### src/rtl/pcileech_cfgspace_arbiter.sv
// Arbiter for the shadow config-space BRAM: one write port and one read port shared by
// TLP, USB and internal requesters, with starvation-based fairness and tagged read returns.
module pcileech_cfgspace_arbiter #(
   parameter int STARVE_LIMIT = 8,
   parameter int RD_LAT       = 2
) (
   input  logic        clk,
   input  logic        rst_n,

   input  logic        tlp_req,
   input  logic        tlp_we,
   input  logic [9:0]  tlp_addr,
   input  logic [3:0]  tlp_be,
   input  logic [31:0] tlp_data,
   input  logic [7:0]  tlp_tag,
   output logic        tlp_gnt,
   output logic        tlp_rsp_valid,
   output logic [31:0] tlp_rsp_data,
   output logic [7:0]  tlp_rsp_tag,
   output logic [9:0]  tlp_rsp_addr,
   output logic        tlp_wack,
   output logic [7:0]  tlp_wack_tag,

   input  logic        usb_req,
   input  logic        usb_we,
   input  logic [9:0]  usb_addr,
   input  logic [3:0]  usb_be,
   input  logic [31:0] usb_data,
   input  logic [7:0]  usb_tag,
   output logic        usb_gnt,
   output logic        usb_rsp_valid,
   output logic [31:0] usb_rsp_data,
   output logic [7:0]  usb_rsp_tag,
   output logic [9:0]  usb_rsp_addr,

   input  logic        int_req,
   input  logic        int_we,
   input  logic [9:0]  int_addr,
   input  logic [3:0]  int_be,
   input  logic [31:0] int_data,
   input  logic [7:0]  int_tag,
   output logic        int_gnt,
   output logic        int_rsp_valid,
   output logic [31:0] int_rsp_data,
   output logic [7:0]  int_rsp_tag,
   output logic [9:0]  int_rsp_addr,

   input  logic        cfg_tlp_wren,
   input  logic        cfg_zero,

   output logic [3:0]  bram_wea,
   output logic [9:0]  bram_addra,
   output logic [31:0] bram_dina,
   output logic [9:0]  bram_addrb,
   input  logic [31:0] bram_doutb
);

   localparam logic [3:0] LIMIT = 4'(STARVE_LIMIT);

   typedef enum logic [1:0] {SRC_NONE, SRC_TLP, SRC_USB, SRC_INT} src_t;

   typedef struct packed {
      logic       valid;
      src_t       src;
      logic [7:0] tag;
      logic [9:0] addr;
   } rd_ent_t;

   logic tlp_wc, usb_wc, int_wc, tlp_rc, usb_rc, int_rc;
   logic [3:0] usb_wcnt, int_wcnt, usb_rcnt, int_rcnt;
   logic rr_w, rr_r;
   src_t wr_win, rd_pick, rd_win;
   logic [9:0]  wr_addr, rd_addr, addrb_q;
   logic [3:0]  wr_be;
   logic [31:0] wr_data;
   logic [7:0]  rd_tag;
   rd_ent_t [RD_LAT-1:0] pipe;
   rd_ent_t last;
   logic tlp_hit, usb_hit, int_hit;

   // Gating with rst_n keeps every grant and the write strobe low while in reset.
   assign tlp_wc = rst_n & tlp_req &  tlp_we;
   assign usb_wc = rst_n & usb_req &  usb_we;
   assign int_wc = rst_n & int_req &  int_we;
   assign tlp_rc = rst_n & tlp_req & ~tlp_we;
   assign usb_rc = rst_n & usb_req & ~usb_we;
   assign int_rc = rst_n & int_req & ~int_we;

   // Starving USB/INT beats TLP; rr = 0 prefers USB, rr = 1 prefers INT.
   function automatic src_t pick(input logic t, input logic u, input logic i,
                                 input logic us, input logic is, input logic rr);
      if (us && is) return rr ? SRC_INT : SRC_USB;
      if (us)       return SRC_USB;
      if (is)       return SRC_INT;
      if (t)        return SRC_TLP;
      if (u && i)   return rr ? SRC_INT : SRC_USB;
      if (u)        return SRC_USB;
      if (i)        return SRC_INT;
      return SRC_NONE;
   endfunction

   function automatic logic [3:0] next_cnt(input logic cand, input logic won,
                                           input logic [3:0] cnt);
      if (!cand || won) return 4'd0;
      if (cnt == LIMIT) return cnt;
      return cnt + 4'd1;
   endfunction

   always_comb begin
      wr_win  = pick(tlp_wc, usb_wc, int_wc,
                     usb_wc && (usb_wcnt == LIMIT), int_wc && (int_wcnt == LIMIT), rr_w);
      rd_pick = pick(tlp_rc, usb_rc, int_rc,
                     usb_rc && (usb_rcnt == LIMIT), int_rc && (int_rcnt == LIMIT), rr_r);
      wr_addr = '0;
      wr_be   = '0;
      wr_data = '0;
      case (wr_win)
         SRC_TLP: begin
            wr_addr = tlp_addr;
            wr_be   = cfg_tlp_wren ? tlp_be : 4'h0;
            wr_data = tlp_data;
         end
         SRC_USB: begin
            wr_addr = usb_addr;
            wr_be   = usb_be;
            wr_data = usb_data;
         end
         SRC_INT: begin
            wr_addr = int_addr;
            wr_be   = int_be;
            wr_data = int_data;
         end
         default: ;
      endcase
      rd_addr = '0;
      rd_tag  = '0;
      case (rd_pick)
         SRC_TLP: begin rd_addr = tlp_addr; rd_tag = tlp_tag; end
         SRC_USB: begin rd_addr = usb_addr; rd_tag = usb_tag; end
         SRC_INT: begin rd_addr = int_addr; rd_tag = int_tag; end
         default: ;
      endcase
      // A read colliding with this cycle's write retries, so it always sees the new data.
      rd_win = rd_pick;
      if (wr_win != SRC_NONE && rd_pick != SRC_NONE && rd_addr == wr_addr)
         rd_win = SRC_NONE;
   end

   assign tlp_gnt = (wr_win == SRC_TLP) || (rd_win == SRC_TLP);
   assign usb_gnt = (wr_win == SRC_USB) || (rd_win == SRC_USB);
   assign int_gnt = (wr_win == SRC_INT) || (rd_win == SRC_INT);

   assign bram_wea   = wr_be;
   assign bram_addra = wr_addr;
   assign bram_dina  = wr_data;
   assign bram_addrb = (rd_win != SRC_NONE) ? rd_addr : addrb_q;

   always_ff @(posedge clk or negedge rst_n) begin
      if (!rst_n) begin
         usb_wcnt     <= '0;
         int_wcnt     <= '0;
         usb_rcnt     <= '0;
         int_rcnt     <= '0;
         rr_w         <= 1'b0;
         rr_r         <= 1'b0;
         addrb_q      <= '0;
         tlp_wack     <= 1'b0;
         tlp_wack_tag <= '0;
         pipe         <= '0;
      end else begin
         usb_wcnt <= next_cnt(usb_wc, wr_win == SRC_USB, usb_wcnt);
         int_wcnt <= next_cnt(int_wc, wr_win == SRC_INT, int_wcnt);
         usb_rcnt <= next_cnt(usb_rc, rd_win == SRC_USB, usb_rcnt);
         int_rcnt <= next_cnt(int_rc, rd_win == SRC_INT, int_rcnt);
         if (wr_win == SRC_USB)      rr_w <= 1'b1;
         else if (wr_win == SRC_INT) rr_w <= 1'b0;
         if (rd_win == SRC_USB)      rr_r <= 1'b1;
         else if (rd_win == SRC_INT) rr_r <= 1'b0;
         if (rd_win != SRC_NONE) addrb_q <= rd_addr;
         tlp_wack <= (wr_win == SRC_TLP);
         if (wr_win == SRC_TLP) tlp_wack_tag <= tlp_tag;
         pipe[0].valid <= (rd_win != SRC_NONE);
         pipe[0].src   <= rd_win;
         pipe[0].tag   <= rd_tag;
         pipe[0].addr  <= rd_addr;
         for (int i = 1; i < RD_LAT; i++) pipe[i] <= pipe[i-1];
      end
   end

   // The last pipeline stage lines up with the BRAM output register.
   assign last    = pipe[RD_LAT-1];
   assign tlp_hit = last.valid && (last.src == SRC_TLP);
   assign usb_hit = last.valid && (last.src == SRC_USB);
   assign int_hit = last.valid && (last.src == SRC_INT);

   assign tlp_rsp_valid = tlp_hit;
   assign tlp_rsp_data  = (tlp_hit && !cfg_zero) ? bram_doutb : '0;
   assign tlp_rsp_tag   = tlp_hit ? last.tag  : '0;
   assign tlp_rsp_addr  = tlp_hit ? last.addr : '0;

   assign usb_rsp_valid = usb_hit;
   assign usb_rsp_data  = (usb_hit && !cfg_zero) ? bram_doutb : '0;
   assign usb_rsp_tag   = usb_hit ? last.tag  : '0;
   assign usb_rsp_addr  = usb_hit ? last.addr : '0;

   assign int_rsp_valid = int_hit;
   assign int_rsp_data  = (int_hit && !cfg_zero) ? bram_doutb : '0;
   assign int_rsp_tag   = int_hit ? last.tag  : '0;
   assign int_rsp_addr  = int_hit ? last.addr : '0;

endmodule

### config.mk
export PLATFORM = ihp-sg13g2
export DESIGN_NAME = pcileech_cfgspace_arbiter
export DESIGN_NICKNAME = d
export VERILOG_FILES = /design/src/rtl/pcileech_cfgspace_arbiter.sv
export SDC_FILE = /design/constraint.sdc
export NUM_CORES = 1
export LEC_CHECK = 0
export ABC_CLOCK_PERIOD_IN_PS = 3700
export BUFFER_PORTS_ARGS = -buffer_cell sg13g2_buf_2
export CAP_MARGIN = 20
export CORE_ASPECT_RATIO = 1.4
export CORE_MARGIN = 20
export CORE_UTILIZATION = 43
export CTS_CLUSTER_SIZE = 6
export DETAILED_ROUTE_END_ITERATION = 7
export PLACE_DENSITY_LB_ADDON = 0.08
export SYNTH_ARGS = -nofsm -noshare
export SYNTH_HDL_FRONTEND = slang
export SYNTH_SLANG_ARGS = --single-unit
export TNS_END_PERCENT = 50
### constraint.sdc
create_clock -name clk -period 3.7 [get_ports clk]
set_clock_uncertainty 0.2 [all_clocks]
set_input_delay 0.74 -clock clk [delete_from_list [all_inputs] [get_ports clk]]
set_output_delay 0.74 -clock clk [all_outputs]
set_load 0.005 [all_outputs]
### ihp-sg13g2_excerpts/config.mk
# From ihp-sg13g2/config.mk (excerpt)
# A value set with ?= is a default, which the design's own settings replace.
export DONT_USE_CELLS += \
sg13g2_lgcp_1 \
sg13g2_sighold \
sg13g2_slgcp_1 \
sg13g2_dfrbp_2
export IO_PLACER_V ?= Metal2
export IO_PLACER_H ?= Metal3
export MIN_ROUTING_LAYER    ?= Metal2
export MAX_ROUTING_LAYER    ?= Metal5
### ihp-sg13g2_excerpts/tech.lef
# From ihp-sg13g2/lef/sg13g2_tech.lef (excerpt)
LAYER Metal1
  TYPE ROUTING ;
  DIRECTION HORIZONTAL ;
  PITCH 0.42 ;
  WIDTH 0.16 ;
END Metal1
LAYER Metal2
  TYPE ROUTING ;
  DIRECTION VERTICAL ;
  PITCH 0.48 ;
  WIDTH 0.20 ;
END Metal2
LAYER Metal3
  TYPE ROUTING ;
  DIRECTION HORIZONTAL ;
  PITCH 0.42 ;
  WIDTH 0.20 ;
END Metal3
LAYER Metal4
  TYPE ROUTING ;
  DIRECTION VERTICAL ;
  PITCH 0.48 ;
  WIDTH 0.20 ;
END Metal4
LAYER Metal5
  TYPE ROUTING ;
  DIRECTION HORIZONTAL ;
  PITCH 0.42 ;
  WIDTH 0.20 ;
END Metal5
# From ihp-sg13g2/lef/sg13g2_stdcell.lef (excerpt)
SITE CoreSite
  CLASS CORE ;
  SIZE 0.48 BY 3.78 ;
END CoreSite
### ihp-sg13g2_excerpts/setRC.tcl
# From ihp-sg13g2/setRC.tcl (excerpt)
# Resistance in kohm and capacitance in pF, per um of wire. Final timing uses extracted values instead.
set_layer_rc -layer Metal2 -resistance 2.53519E-03 -capacitance 1.69121E-04
set_layer_rc -layer Metal3 -resistance 1.54329E-03 -capacitance 1.82832E-04
set_layer_rc -layer Metal4 -resistance 6.31424E-04 -capacitance 1.66454E-04
set_layer_rc -layer Metal5 -resistance 6.84051E-04 -capacitance 8.57431E-05
set_wire_rc -signal -resistance 2.07259E-03 -capacitance 1.73072E-04
set_wire_rc -clock -resistance 2.48603E-03 -capacitance 1.44812E-04
### ihp-sg13g2_excerpts/cells.lib
/* Excerpt of the cell library that the flow read, with its values unchanged. It holds, for a
   selection of cell families, the type with the most instances after synthesis of run 1. Some cells
   of the worst setup path after synthesis of run 1 are included. Delay tables are given for some
   arcs of that path, cut to the rows and columns near its slews and loads. Of an arc's conditions,
   only those that set its delay on the path are kept. Further tables are examples, with their first
   few index points only. Other cells, attributes and tables are omitted. */
/* ihp-sg13g2/lib/sg13g2_stdcell_typ_1p20V_25C.lib */
library (sg13g2_stdcell_typ_1p20V_25C) {
  delay_model : table_lookup;
  capacitive_load_unit (1,pf);
  leakage_power_unit : "1pW";
  time_unit : "1ns";
  voltage_unit : "1V";
  nom_temperature : 25;
  nom_voltage : 1.2;
  operating_conditions (sg13g2_stdcell_typ_1p20V_25C) {
    process : 1;
    temperature : 25;
    voltage : 1.2;
  }
  power_lut_template (POWER_7x7ds1) {
    variable_1 : input_transition_time;
    variable_2 : total_output_net_capacitance;
  }
  lu_table_template (TIMING_DELAY_7x7ds1) {
    variable_1 : input_net_transition;
    variable_2 : total_output_net_capacitance;
  }
  power_lut_template (passive_POWER_7x1ds1) {
    variable_1 : input_transition_time;
  }
  cell (sg13g2_and2_1) {
    area : 9.072;
    cell_leakage_power : 137.61;
    pin (X) {
      direction : "output";
      function : "(A*B)";
      max_capacitance : 0.3;
      internal_power () {
        related_pin : "B";
        rise_power (POWER_7x7ds1) {
          index_1 ("0.0186, 0.0966, 0.174");
          index_2 ("0.001, 0.0234");
          values ( \
            "0.00794628, 0.00835555", \
            "0.00769558, 0.00806195", \
            "0.00764991, 0.00795531" \
          );
        }
      }
    }
    pin (A) {
      direction : "input";
      capacitance : 0.00254256;
      rise_capacitance : 0.00254437;
      fall_capacitance : 0.00254074;
    }
    pin (B) {
      direction : "input";
      capacitance : 0.00253612;
      rise_capacitance : 0.0025895;
      fall_capacitance : 0.00248274;
    }
  }
  cell (sg13g2_and3_2) {
    area : 12.7008;
    pin (X) {
      direction : "output";
      function : "(A*B*C)";
      max_capacitance : 0.6;
      timing () {
        related_pin : "B";
        timing_sense : positive_unate;
        timing_type : combinational;
        cell_fall (TIMING_DELAY_7x7ds1) {
          index_1 ("0.0186, 0.0966");
          index_2 ("0.001, 0.0468");
          values ( \
            "0.078297, 0.144475", \
            "0.118345, 0.185315" \
          );
        }
      }
    }
    pin (A) {
      direction : "input";
      capacitance : 0.00255446;
      rise_capacitance : 0.00255073;
      fall_capacitance : 0.00255819;
    }
    pin (B) {
      direction : "input";
      capacitance : 0.00252396;
      rise_capacitance : 0.00257083;
      fall_capacitance : 0.00247709;
    }
    pin (C) {
      direction : "input";
      capacitance : 0.00252784;
      rise_capacitance : 0.00258596;
      fall_capacitance : 0.00246972;
    }
  }
  cell (sg13g2_buf_2) {
    area : 9.072;
    pin (X) {
      direction : "output";
      function : "A";
      max_capacitance : 0.6;
      timing () {
        related_pin : "A";
        timing_sense : positive_unate;
        timing_type : combinational;
        cell_fall (TIMING_DELAY_7x7ds1) {
          index_1 ("0.0186, 0.0966");
          index_2 ("0.001, 0.0468");
          values ( \
            "0.0610477, 0.122568", \
            "0.0973287, 0.160149" \
          );
        }
      }
    }
    pin (A) {
      direction : "input";
      capacitance : 0.00261926;
      rise_capacitance : 0.002663;
      fall_capacitance : 0.00257552;
    }
  }
  cell (sg13g2_dfrbpq_1) {
    area : 48.9888;
    cell_leakage_power : 510.516;
    pin (Q) {
      direction : "output";
      function : "IQ";
      max_capacitance : 0.3;
    }
    pin (CLK) {
      direction : "input";
      capacitance : 0.00276968;
      rise_capacitance : 0.00296935;
      fall_capacitance : 0.00253673;
      internal_power () {
        rise_power (passive_POWER_7x1ds1) {
          index_1 ("0.0186, 0.0966, 0.174");
          values ( \
            "0.0110468, 0.0106605, 0.0106869" \
          );
        }
      }
    }
    pin (D) {
      direction : "input";
      capacitance : 0.00141962;
      rise_capacitance : 0.00140953;
      fall_capacitance : 0.00142972;
    }
    pin (RESET_B) {
      direction : "input";
      capacitance : 0.00508666;
      rise_capacitance : 0.00509659;
      fall_capacitance : 0.00507838;
    }
    ff (IQ,IQN) {
      clear : "RESET_B'";
      clocked_on : "CLK";
      next_state : "D";
    }
  }
  cell (sg13g2_inv_1) {
    area : 5.4432;
    cell_leakage_power : 63.0032;
    pin (Y) {
      direction : "output";
      function : "!(A)";
      max_capacitance : 0.3;
    }
    pin (A) {
      direction : "input";
      capacitance : 0.00286745;
      rise_capacitance : 0.0029192;
      fall_capacitance : 0.00281571;
    }
  }
  cell (sg13g2_mux2_1) {
    area : 18.144;
    pin (X) {
      direction : "output";
      function : "(!S*A0)+(S*A1)";
      max_capacitance : 0.3;
      timing () {
        related_pin : "S";
        timing_sense : negative_unate;
        timing_type : combinational;
        when : "(A0 * !A1)";
        cell_fall (TIMING_DELAY_7x7ds1) {
          index_1 ("0.0186, 0.0966");
          index_2 ("0.001, 0.0234, 0.039");
          values ( \
            "0.138607, 0.204684, 0.240811", \
            "0.171992, 0.237997, 0.274246" \
          );
        }
      }
    }
    pin (A0) {
      direction : "input";
      capacitance : 0.00278055;
      rise_capacitance : 0.00282301;
      fall_capacitance : 0.00273808;
    }
    pin (A1) {
      direction : "input";
      capacitance : 0.00288461;
      rise_capacitance : 0.0029269;
      fall_capacitance : 0.00284232;
    }
    pin (S) {
      direction : "input";
      capacitance : 0.00505031;
      rise_capacitance : 0.00509659;
      fall_capacitance : 0.00500403;
    }
  }
  cell (sg13g2_nand3b_1) {
    area : 12.7008;
    pin (Y) {
      direction : "output";
      function : "!(!A_N*B*C)";
      max_capacitance : 0.3;
      timing () {
        related_pin : "B";
        timing_sense : negative_unate;
        timing_type : combinational;
        cell_fall (TIMING_DELAY_7x7ds1) {
          index_1 ("0.0186, 0.0966, 0.174");
          index_2 ("0.001, 0.0234");
          values ( \
            "0.0562315, 0.19242", \
            "0.0810279, 0.225939", \
            "0.0980159, 0.25704" \
          );
        }
      }
    }
    pin (A_N) {
      direction : "input";
      capacitance : 0.00222256;
      rise_capacitance : 0.00225252;
      fall_capacitance : 0.00219259;
    }
    pin (B) {
      direction : "input";
      capacitance : 0.00297309;
      rise_capacitance : 0.00307879;
      fall_capacitance : 0.00286738;
    }
    pin (C) {
      direction : "input";
      capacitance : 0.00298984;
      rise_capacitance : 0.00311115;
      fall_capacitance : 0.00286853;
    }
  }
  cell (sg13g2_o21ai_1) {
    area : 9.072;
    pin (Y) {
      direction : "output";
      function : "!((A1+A2)*B1)";
      max_capacitance : 0.3;
      timing () {
        related_pin : "A1";
        timing_sense : negative_unate;
        timing_type : combinational;
        cell_rise (TIMING_DELAY_7x7ds1) {
          index_1 ("0.0186, 0.0966");
          index_2 ("0.001, 0.0234, 0.039");
          values ( \
            "0.0668415, 0.223627, 0.330984", \
            "0.0953483, 0.256032, 0.363672" \
          );
        }
      }
    }
    pin (A1) {
      direction : "input";
      capacitance : 0.00337155;
      rise_capacitance : 0.00346418;
      fall_capacitance : 0.00327892;
    }
    pin (A2) {
      direction : "input";
      capacitance : 0.0033406;
      rise_capacitance : 0.00352754;
      fall_capacitance : 0.00315366;
    }
    pin (B1) {
      direction : "input";
      capacitance : 0.00320963;
      rise_capacitance : 0.00329962;
      fall_capacitance : 0.00311964;
    }
  }
}
# Use of the excerpt's cells after synthesis of run 1
# synth_cell_usage
cell	count	area_um2
and2_1	159	1442.4
dfrbpq_1	79	3870.1
inv_1	62	337.5
o21ai_1	58	526.2
mux2_1	18	326.6
buf_2	11	99.8
nand3b_1	2	25.4
and3_2	1	12.7
types not in the excerpt (26)	244	2609.0
total	634	9249.7

# Cell delays on the worst setup path before layout of run 1
# OpenSTA, ideal clock, no wires.
# synth_path_start
path_type	input to output
port_arrival_ns	0.7400
# synth_arcs
cell	arc	edge_in_out	input_transition_ns	fanout	output_load_pF	cell_delay_ns	out_arrival_ns
buf_4	A -> X	rise -> rise	0.0000	10	0.0290	0.0837	0.8237
nand3b_1	B -> Y	rise -> fall	0.0451	1	0.0026	0.0744	0.8981
buf_2	A -> X	fall -> fall	0.0519	8	0.0264	0.1109	1.0091
nor2_1	B -> Y	fall -> rise	0.0531	1	0.0033	0.0597	1.0688
o21ai_1	B1 -> Y	rise -> fall	0.0526	1	0.0026	0.0468	1.1156
buf_2	A -> X	fall -> fall	0.0512	8	0.0229	0.1059	1.2216
and3_2	B -> X	fall -> fall	0.0482	3	0.0142	0.1127	1.3342
buf_8	A -> X	fall -> fall	0.0400	10	0.0289	0.0831	1.4173
a22oi_1	B1 -> Y	fall -> rise	0.0270	1	0.0033	0.0740	1.4913
o21ai_1	B1 -> Y	rise -> fall	0.0691	3	0.0098	0.0862	1.5776
xor2_1	A -> X	fall -> fall	0.0773	2	0.0051	0.1209	1.6984
or3_1	C -> X	fall -> fall	0.0704	3	0.0096	0.1606	1.8591
o21ai_1	A1 -> Y	fall -> rise	0.0543	2	0.0138	0.1705	2.0296
buf_8	A -> X	rise -> rise	0.1727	10	0.0488	0.1374	2.1670
mux2_1	S -> X	rise -> fall	0.0438	2	0.0064	0.1654	2.3324
# synth_path_end
t_arrival_ns	2.3324
required_ns	2.7600
setup_slack_ns	0.4276

==> results of run 1 <==
==> layout make-up <==
type                    count  area [um2]  area share, %
inverters                  64         352           2.44
repair buffers            534        4920           34.1
clock inverters             1        5.44         0.0377
clock buffers              17         749           5.20
multi-input cells         441        4530           31.4
flip-flops and latches     79        3870           26.8
==> report_power, final <==
| group | internal (mW) | switching, mW |
|---|---|---|
| clock | 0.646 | 0.266 |
| sequential | 1.24 | 0.0196 |
| combinational | 0.180 | 0.160 |
==> timing repair <==
action,4_1_cts,5_1_grt
setup endpoints to repair,7,11
endpoints found under the hold margin,21,0
hold buffers,21,0
cloned,0,0
pin swaps,0,12
setup buffers,0,14
gates resized for setup,1,10
==> stage by stage <==
stage,std cells,hold slack [ps]
5_1_grt,1136,127
6_report,1136,116
3_5_place_dp,1083,-15.8
3_3_place_gp,1083,-16.0
4_1_cts,1122,120
2_1_floorplan,634,-16.4
==> kinds of logic after synthesis <==
group | count (synthesis)
simple gates | 273
compound gates | 128
buf+inv | 114
flops | 79
xor+xnor | 22
mux | 18
==> registers in the layout, summed over array words and instances, names as in the netlist <==
register,count
pipe,21
int_wcnt,4
int_rcnt,4
last,21
tlp_wack_tag,8
tlp_wack,1
addrb_q,10
rr_r,1
usb_rcnt,4
usb_wcnt,4
rr_w,1
==> routing by layer <==
metal   up-vias  part of all wire (%)  global-route usage [%]  wire (um)
Metal5        -                     0                       0          0
Metal4        0                   6.2                    1.79       2270
Metal3      237                    45                    20.6      16500
Metal2     2940                    49                    32.6      17800
Metal1     3195                     -                       -          -
==> path summary, 6_finish.rpt <==
check	startpoint	to	slack, ps
worst max-delay path	rst_n	bram_addrb[9]	150
worst min-delay path	tlp_wack_tag[3]	tlp_wack_tag[3]	120
worst max register to register	usb_wcnt[0]	addrb_q[8]	1190
worst min register to register	tlp_wack_tag[3]	tlp_wack_tag[3]	120
max in group asynchronous	rst_n	pipe[13]	1470
min in group asynchronous	rst_n	int_wcnt[0]	530
==> cells in the mapped netlist (3+ instances only) <==
cell type | count | area share (%)
a22oi_1 | 51 | 6.0
dfrbpq_1 | 79 | 42
and2_1 | 159 | 16
nand4_1 | 14 | 1.6
a221oi_1 | 11 | 1.7
nand2_1 | 23 | 1.8
nor4_1 | 3 | 0.35
buf_2 | 11 | 1.1
nor3_1 | 11 | 1.1
and3_1 | 5 | 0.69
buf_1 | 29 | 2.3
nor2_1 | 15 | 1.2
inv_1 | 62 | 3.6
o21ai_1 | 58 | 5.7
xnor2_1 | 15 | 2.4
a21oi_1 | 6 | 0.59
nand3_1 | 23 | 2.3
or4_1 | 3 | 0.47
mux2_1 | 18 | 3.5
nor4_2 | 5 | 1.2
xor2_1 | 7 | 1.1
buf_4 | 7 | 1.1
==> flow_metrics.tcl, run 1 <==
set metrics [dict create \
    drv_slew 0 \
    cp.arrival_ps 2610 \
    layout_common_cells "buf_2, and2_1, dfrbpq_1" \
    avgSynthCellArea_um2 14.6 \
    synth_comb_area_leader "simple AND/OR/NAND/NOR gates" \
    dieWidth_um 164 \
    fmax_mhz 282 \
    final.setup.worst_slack_ps 153 \
    ir_drop_uv 4460 \
    cts_root_buffer "buf_8" \
    grt_max_degree 17 \
    clkTransAtPathRegs_ps 30 \
    wl_per_cell_um 32.1 \
    first_global_vias 6086 \
    fillers 1089 \
    grt_usage_pct 13.4 \
    status "complete, but fails checks" \
    drt-total-wl_um 36500 \
    cts-buffers-inserted 17 \
    path_cells "buf_4 > buf_8 > and3_2 > and2_1 > a221oi_1 > buf_2 > a221oi_1 > xnor2_1 > nor4_2 > nand2_2 > o21ai_1 > buf_2 > mux2_1 > buf_2" \
    critPathMaxFanout 8 \
    final_util_pct 68.7 \
    cp.depth 14 \
    start_util_pct 44.1 \
    path_common_cell "buf_2" \
    path_buf_inv 5 \
    cpPeakStageDelay_ps 210 \
    cts_max_path_buffers 2 \
    drv_fanout 1 \
    area_growth_pct 55.9 \
    violations "max-fanout violations" \
    well_tap_count 0 \
    syn_inst 634 \
    setup_viol_count_final 0 \
    synthMuxAreaShare_pct 3.53 \
    n_antenna_cell 0 \
    place.gp.congestion 0.726 \
    crit_path_start_kind "primary input" \
    io_buffer_count 424 \
    worst_pin_slew_ps 400 \
    yosys.cell_types.count 34 \
    end_kind "output pin" \
    antenna_found_initial 0 \
    synth_xor_area_share_pct 3.45 \
    crit_required_ps 2760 \
    setup_tns_ps 0 \
    drcViolationCount 0 \
    leakagePower_nw 521 \
    synth-main-ff-cell "dfrbpq_1" \
    via_per_inst 5.61 \
    die_h_um 214 \
    ys_seq_area_share_pct 41.8 \
    drt_first_pass_iters 4 \
    hold_viol 0 \
    critPathKind "in -> out" \
    htreeDepth 4 \
    ys_warn_count 1 \
    place_area_um2 13200 \
    ios 425 \
    hold_depth 1 \
    dp_hpwl_um 31600 \
    pre_cts_slack_ps -46.5 \
    drtAntennaViolNets 0 \
    relSlewSlack_pct 84.0 \
    critical-path-top-delay-family "buffers and inverters" \
    power_density_nw_per_um2 174 \
    synth-compound-area-share_pct 14.3 \
    cts_tree "built" \
    reg2reg_depth 12 \
    syn_area_um2 9250 \
    synth_nets 838 \
    rows 45 \
    drv_cap 0 \
    drtIter0Drc 405 \
    design_area_um2 14400 \
    dieArea_um2 35000 \
    overflow 0 \
    synth_seq_cells 79 \
    period_needed_ps 3550 \
    min_path_type "reg -> reg" \
    cts.sinks 79 \
    fin_nets 1341 \
    fin_crit_sh_pct 95.9 \
    report.power.total_mw 2.51 \
    clk_latency_ps 290 \
    grt_pass1_wl_um 50000 \
    critPathSlowestCell "a221oi_1" \
    drive_above_1_share_pct 41.2 \
    layout_commonest_cell "buf_2" \
    dr_total_vias 6372 \
    core_um2 21000 \
    synth_simple_gate_area_share_pct 27.6 \
]
(Power assumes the default switching activity.)
==> inputs of run 2 (changes only) <==
- CORE_UTILIZATION: 43 -> 44
- CTS_BUF_LIST: unset -> sg13g2_buf_2 sg13g2_buf_4 sg13g2_buf_8
==> flow_metrics.tcl, run 2 (synthesized netlist as in run 1, its figures left out) <==
set metrics [dict create \
    cts_max_path_buffers 2 \
    antenna_found_initial 0 \
    layout_commonest_cell "buf_2" \
    cts_tree "built" \
    cpPeakStageDelay_ps 210 \
    first_global_vias 6046 \
    drv_slew 0 \
    worst_pin_slew_ps 348 \
    cts-buffers-inserted 17 \
    rrSetupSlack_ps 1130 \
    grt_usage_pct 13.6 \
    well_tap_count 0 \
    leakagePower_nw 485 \
    crit_path_start_kind "primary input" \
    fin_crit_sh_pct 97.4 \
    end_kind "output pin" \
    top_layer "Metal5" \
    final_util_pct 69.8 \
    clk_latency_ps 230 \
    wl_metal2_um 17500 \
    fillers 1044 \
    drv_cap 0 \
    fin_nets 1353 \
    wl_per_cell_um 31.7 \
    setup_tns_ps 0 \
    core_um2 20300 \
    n_antenna_cell 0 \
    cts_root_buffer "buf_8" \
    critPathLaunch "int_we" \
    drcViolationCount 0 \
    power_density_nw_per_um2 152 \
    start_util_pct 45.6 \
    timing.rr.start "usb_rcnt[0]" \
    holdWs_ps -1.94 \
    path_common_cell "buf_2" \
    path_cells "buf_2 > and3_2 > and2_1 > a221oi_1 > buf_2 > buf_1 > a221oi_1 > xnor2_1 > nor4_2 > nand2_2 > o21ai_1 > buf_4 > mux2_1 > buf_2" \
    die_h_um 212 \
    via_per_inst 5.63 \
    area_growth_pct 52.9 \
    grt_max_degree 17 \
    io_buffer_count 424 \
    rows 44 \
    clkTransAtPathRegs_ps 30 \
    drv_fanout 1 \
    grt_pass1_wl_um 49800 \
    relSlewSlack_pct 86.1 \
    min_path_type "reg -> reg" \
    dp_hpwl_um 31500 \
    reg2reg_depth 13 \
    dieArea_um2 34400 \
    layout_common_cells "buf_2, and2_1, buf_1" \
    endpoint "bram_addrb[4]" \
    place.gp.congestion 0.757 \
    drt_first_pass_iters 4 \
    violations "negative hold slack, max-fanout violations" \
    drt-total-wl_um 36400 \
    critPathMaxFanout 7 \
    fmax_mhz 277 \
    status "complete, but fails checks" \
    drtAntennaViolNets 0 \
    ios 425 \
    htreeDepth 4 \
    drtIter0Drc 405 \
    critPathSlowestCell "a221oi_1" \
    cts.sinks 79 \
    drive_above_1_share_pct 40.5 \
    crit_required_ps 2760 \
    wl_metal4_um 2550 \
    metal3_length_um 16300 \
    period_needed_ps 3600 \
    overflow 0 \
    hold_viol 1 \
    dr_total_vias 6458 \
    cp.arrival_ps 2660 \
    dieWidth_um 163 \
    critPathKind "in -> out" \
    ir_drop_uv 2460 \
    reg2reg_to "addrb_q[4]" \
    setup_viol_count_final 0 \
]
-- run 2: final cells by class --
| type | count | area, um2 | area share, % |
|---|---|---|---|
| clock inverter | 1 | 5.44 | 0.0385 |
| multi-input combinational | 441 | 4530 | 32.0 |
| timing repair buffer | 546 | 4990 | 35.3 |
| sequential | 79 | 3870 | 27.4 |
| clock buffer | 17 | 401 | 2.83 |
| inverter | 64 | 352 | 2.49 |
-- run 2: per-stage QoR --
step	hold WS (ps)	worst slack (ps)	total power, mW	std cells	cell area [um2]
after floorplan	-16.4	428	1.38	634	9250
after global placement	-16.2	25.8	1.57	1085	13200
after detailed placement	-15.8	-32.1	1.58	1085	13200
after CTS	1.96	8.87	2.15	1126	13900
after global routing	10.6	-7.38	2.22	1148	14100
final	-1.94	96.3	2.15	1148	14100
-- run 2: worst min path at each step --
stage / start / endpoint / cells after the start / slack (ps)
after floorplan: pipe[0] / last[0] / 0 / -20
after global placement: pipe[1] / last[1] / 0 / -20
after detailed placement: pipe[3] / last[3] / 0 / -20
after CTS: pipe[18] / last[18] / 0 / 2
after global routing: pipe[18] / last[18] / 0 / 10
final: pipe[18] / last[18] / 0 / -2
-- run 2: repair_timing --
| action | in CTS | in global routing |
|---|---|---|
| gates resized for setup | 0 | 10 |
| hold endpoints to repair | 20 | 0 |
| pin swaps | 0 | 19 |
| setup endpoints to repair | 7 | 10 |
| hold buffers | 20 | 0 |
| setup buffers | 3 | 22 |
-- run 2: critical path, delay by kind of cell --
kind	cells	cell delay (ps)
compound gates	3	480
xor+xnor	1	120
simple gates	4	580
buf+inv	5	570
mux	1	180
-- run 2: per-layer routing --
layer	vias to the layer above	track usage (%)
Metal5	-	0.166
Metal4	10	2.68
Metal3	240	21.0
Metal2	2983	32.1
Metal1	3225	-
-- run 2: power by group --
| group | internal, mW | switching (mW) | total, mW |
|---|---|---|---|
| sequential | 1.24 | 0.0202 | 1.26 |
| combinational | 0.180 | 0.158 | 0.338 |
| clock | 0.335 | 0.219 | 0.554 |
| total | 1.75 | 0.397 | 2.15 |
==> inputs of run 3 (changes only) <==
- ABC_AREA: unset -> 0
- RECOVER_POWER: unset -> 25
==> flow_metrics.tcl, run 3 (synthesized netlist as in run 1, its figures left out) <==
set metrics [dict create \
    status "complete, but fails checks" \
    violations "negative hold slack, max-fanout violations" \
    antenna_found_initial 0 \
    drv_fanout 1 \
    first_global_vias 6046 \
    layout_common_cells "buf_2, and2_1, buf_1" \
    drtAntennaViolNets 0 \
    worst_pin_slew_ps 357 \
    area_growth_pct 52.7 \
    report.power.total_mw 2.14 \
    crit_required_ps 2760 \
    die_h_um 212 \
    ios 425 \
    htreeDepth 4 \
    core_um2 20300 \
    wl_per_cell_um 31.7 \
    drive_above_1_share_pct 39.7 \
    dieArea_um2 34400 \
    overflow 0 \
    rows 44 \
    layout_commonest_cell "buf_2" \
    fmax_mhz 278 \
    p_sw_mw 0.395 \
    critPathKind "in -> out" \
    well_tap_count 0 \
    drcViolationCount 0 \
    cts_root_buffer "buf_8" \
    cts_tree "built" \
    hold_viol 1 \
    dp_hpwl_um 31500 \
    fin_crit_sh_pct 97.0 \
    leakagePower_nw 485 \
    end_kind "output pin" \
    n_antenna_cell 0 \
    min_path_type "reg -> reg" \
    cts.sinks 79 \
    relSlewSlack_pct 85.8 \
    clk_latency_ps 230 \
    drv_slew 0 \
    critPathMaxFanout 7 \
    crit_path_start_kind "primary input" \
    period_needed_ps 3590 \
    cts_max_path_buffers 2 \
    dieWidth_um 163 \
    via_per_inst 5.60 \
    grt_max_degree 17 \
    drt-total-wl_um 36400 \
    ir_drop_uv 2460 \
    io_buffer_count 424 \
    fillers 1048 \
    instances_no_fill 1148 \
    wl_metal4_um 2570 \
    cp.arrival_ps 2650 \
    swShare_pct 18.4 \
    holdWs_ps -1.94 \
    clockPowerShare_pct 25.8 \
    setup_viol_count_final 0 \
    drv_cap 0 \
    dr_total_vias 6427 \
    start_util_pct 45.6 \
    p_int_mw 1.75 \
    p_seq_share_pct 58.7 \
    top_layer "Metal5" \
    metal3_length_um 16200 \
    cts-buffers-inserted 17 \
    fin_nets 1353 \
    drtIter0Drc 408 \
    place_inst 1085 \
    place.gp.congestion 0.757 \
    combPwrFrac_pct 15.6 \
    grt_pass1_wl_um 49800 \
    clkTransAtPathRegs_ps 30 \
    grt_usage_pct 13.6 \
    power_density_nw_per_um2 152 \
    wl_metal2_um 17500 \
    drt_first_pass_iters 5 \
]
[run 3: cell count changes in the layout (fill, tap and decap cells not counted)]
cell and delta:
buf_1 +9, buf_2 -9
[run 3: power by group through the flow]
| stage | Sequential, mW | Combinational, mW | Clock (mW) |
|---|---|---|---|
| 4_1_cts | 1.26 | 0.329 | 0.563 |
| 6_report | 1.26 | 0.334 | 0.552 |
| 3_5_place_dp | 1.27 | 0.310 | 0 |
| 2_1_floorplan | 1.26 | 0.122 | 0 |
| 5_1_grt | 1.26 | 0.363 | 0.595 |
| 3_3_place_gp | 1.27 | 0.307 | 0 |
[run 3: final cells by class]
cell class	count	area, um2	share of cell area (%)
clock inverter	1	5.44	0.0385
clock buffer	17	401	2.84
sequential	79	3870	27.4
timing repair buffer	546	4980	35.2
inverter	64	352	2.49
multi-input combinational	441	4530	32.0
[run 3: timing repair]
action | 4_1_cts | 5_1_grt
setup endpoints to repair | 7 | 10
hold endpoints to repair | 20 | 0
hold buffers | 20 | 0
cloned | 0 | 0
pin swaps | 0 | 19
resized for setup | 0 | 10
setup buffers | 3 | 22
[run 3: critical path: stages]
cell	delay [ps]
buf_2	80
and3_2	170
and2_1	100
a221oi_1	100
buf_2	140
buf_1	80
a221oi_1	210
xnor2_1	120
nor4_2	200
nand2_2	100
o21ai_1	170
buf_4	180
mux2_1	180
buf_2	90
[run 3: path summary, 6_finish.rpt]
kind,from,to,slack (ps),cells past startpoint
hold / removal,pipe[18],last[18],-2,0
hold reg to reg,pipe[18],last[18],-2,0
max in group asynchronous,rst_n,addrb_q[5],1830,6
setup / recovery,int_we,bram_addrb[4],110,14
setup reg to reg,usb_rcnt[0],addrb_q[4],1130,13
min in group asynchronous,rst_n,usb_wcnt[0],620,2
[run 3: through the flow]
stage	hold WS [ps]	util, %	TNS [ps]	area, um2	setup slack, ps
after floorplan	-16.4	-	0	9250	428
after global routing	10.6	69.7	-7.38	14100	-7.38
after CTS	1.96	68.7	0	13900	8.87
after detailed placement	-15.8	64.9	-128	13200	-32.1
final	-1.94	69.7	0	14100	109
after global placement	-16.2	64.9	0	13200	25.8
[run 3: routing by layer]
layer	vias to the layer above	GRT usage [%]
Metal1	3225	-
Metal4	10	2.68
Metal3	236	21.0
Metal5	-	0.166
Metal2	2956	32.1
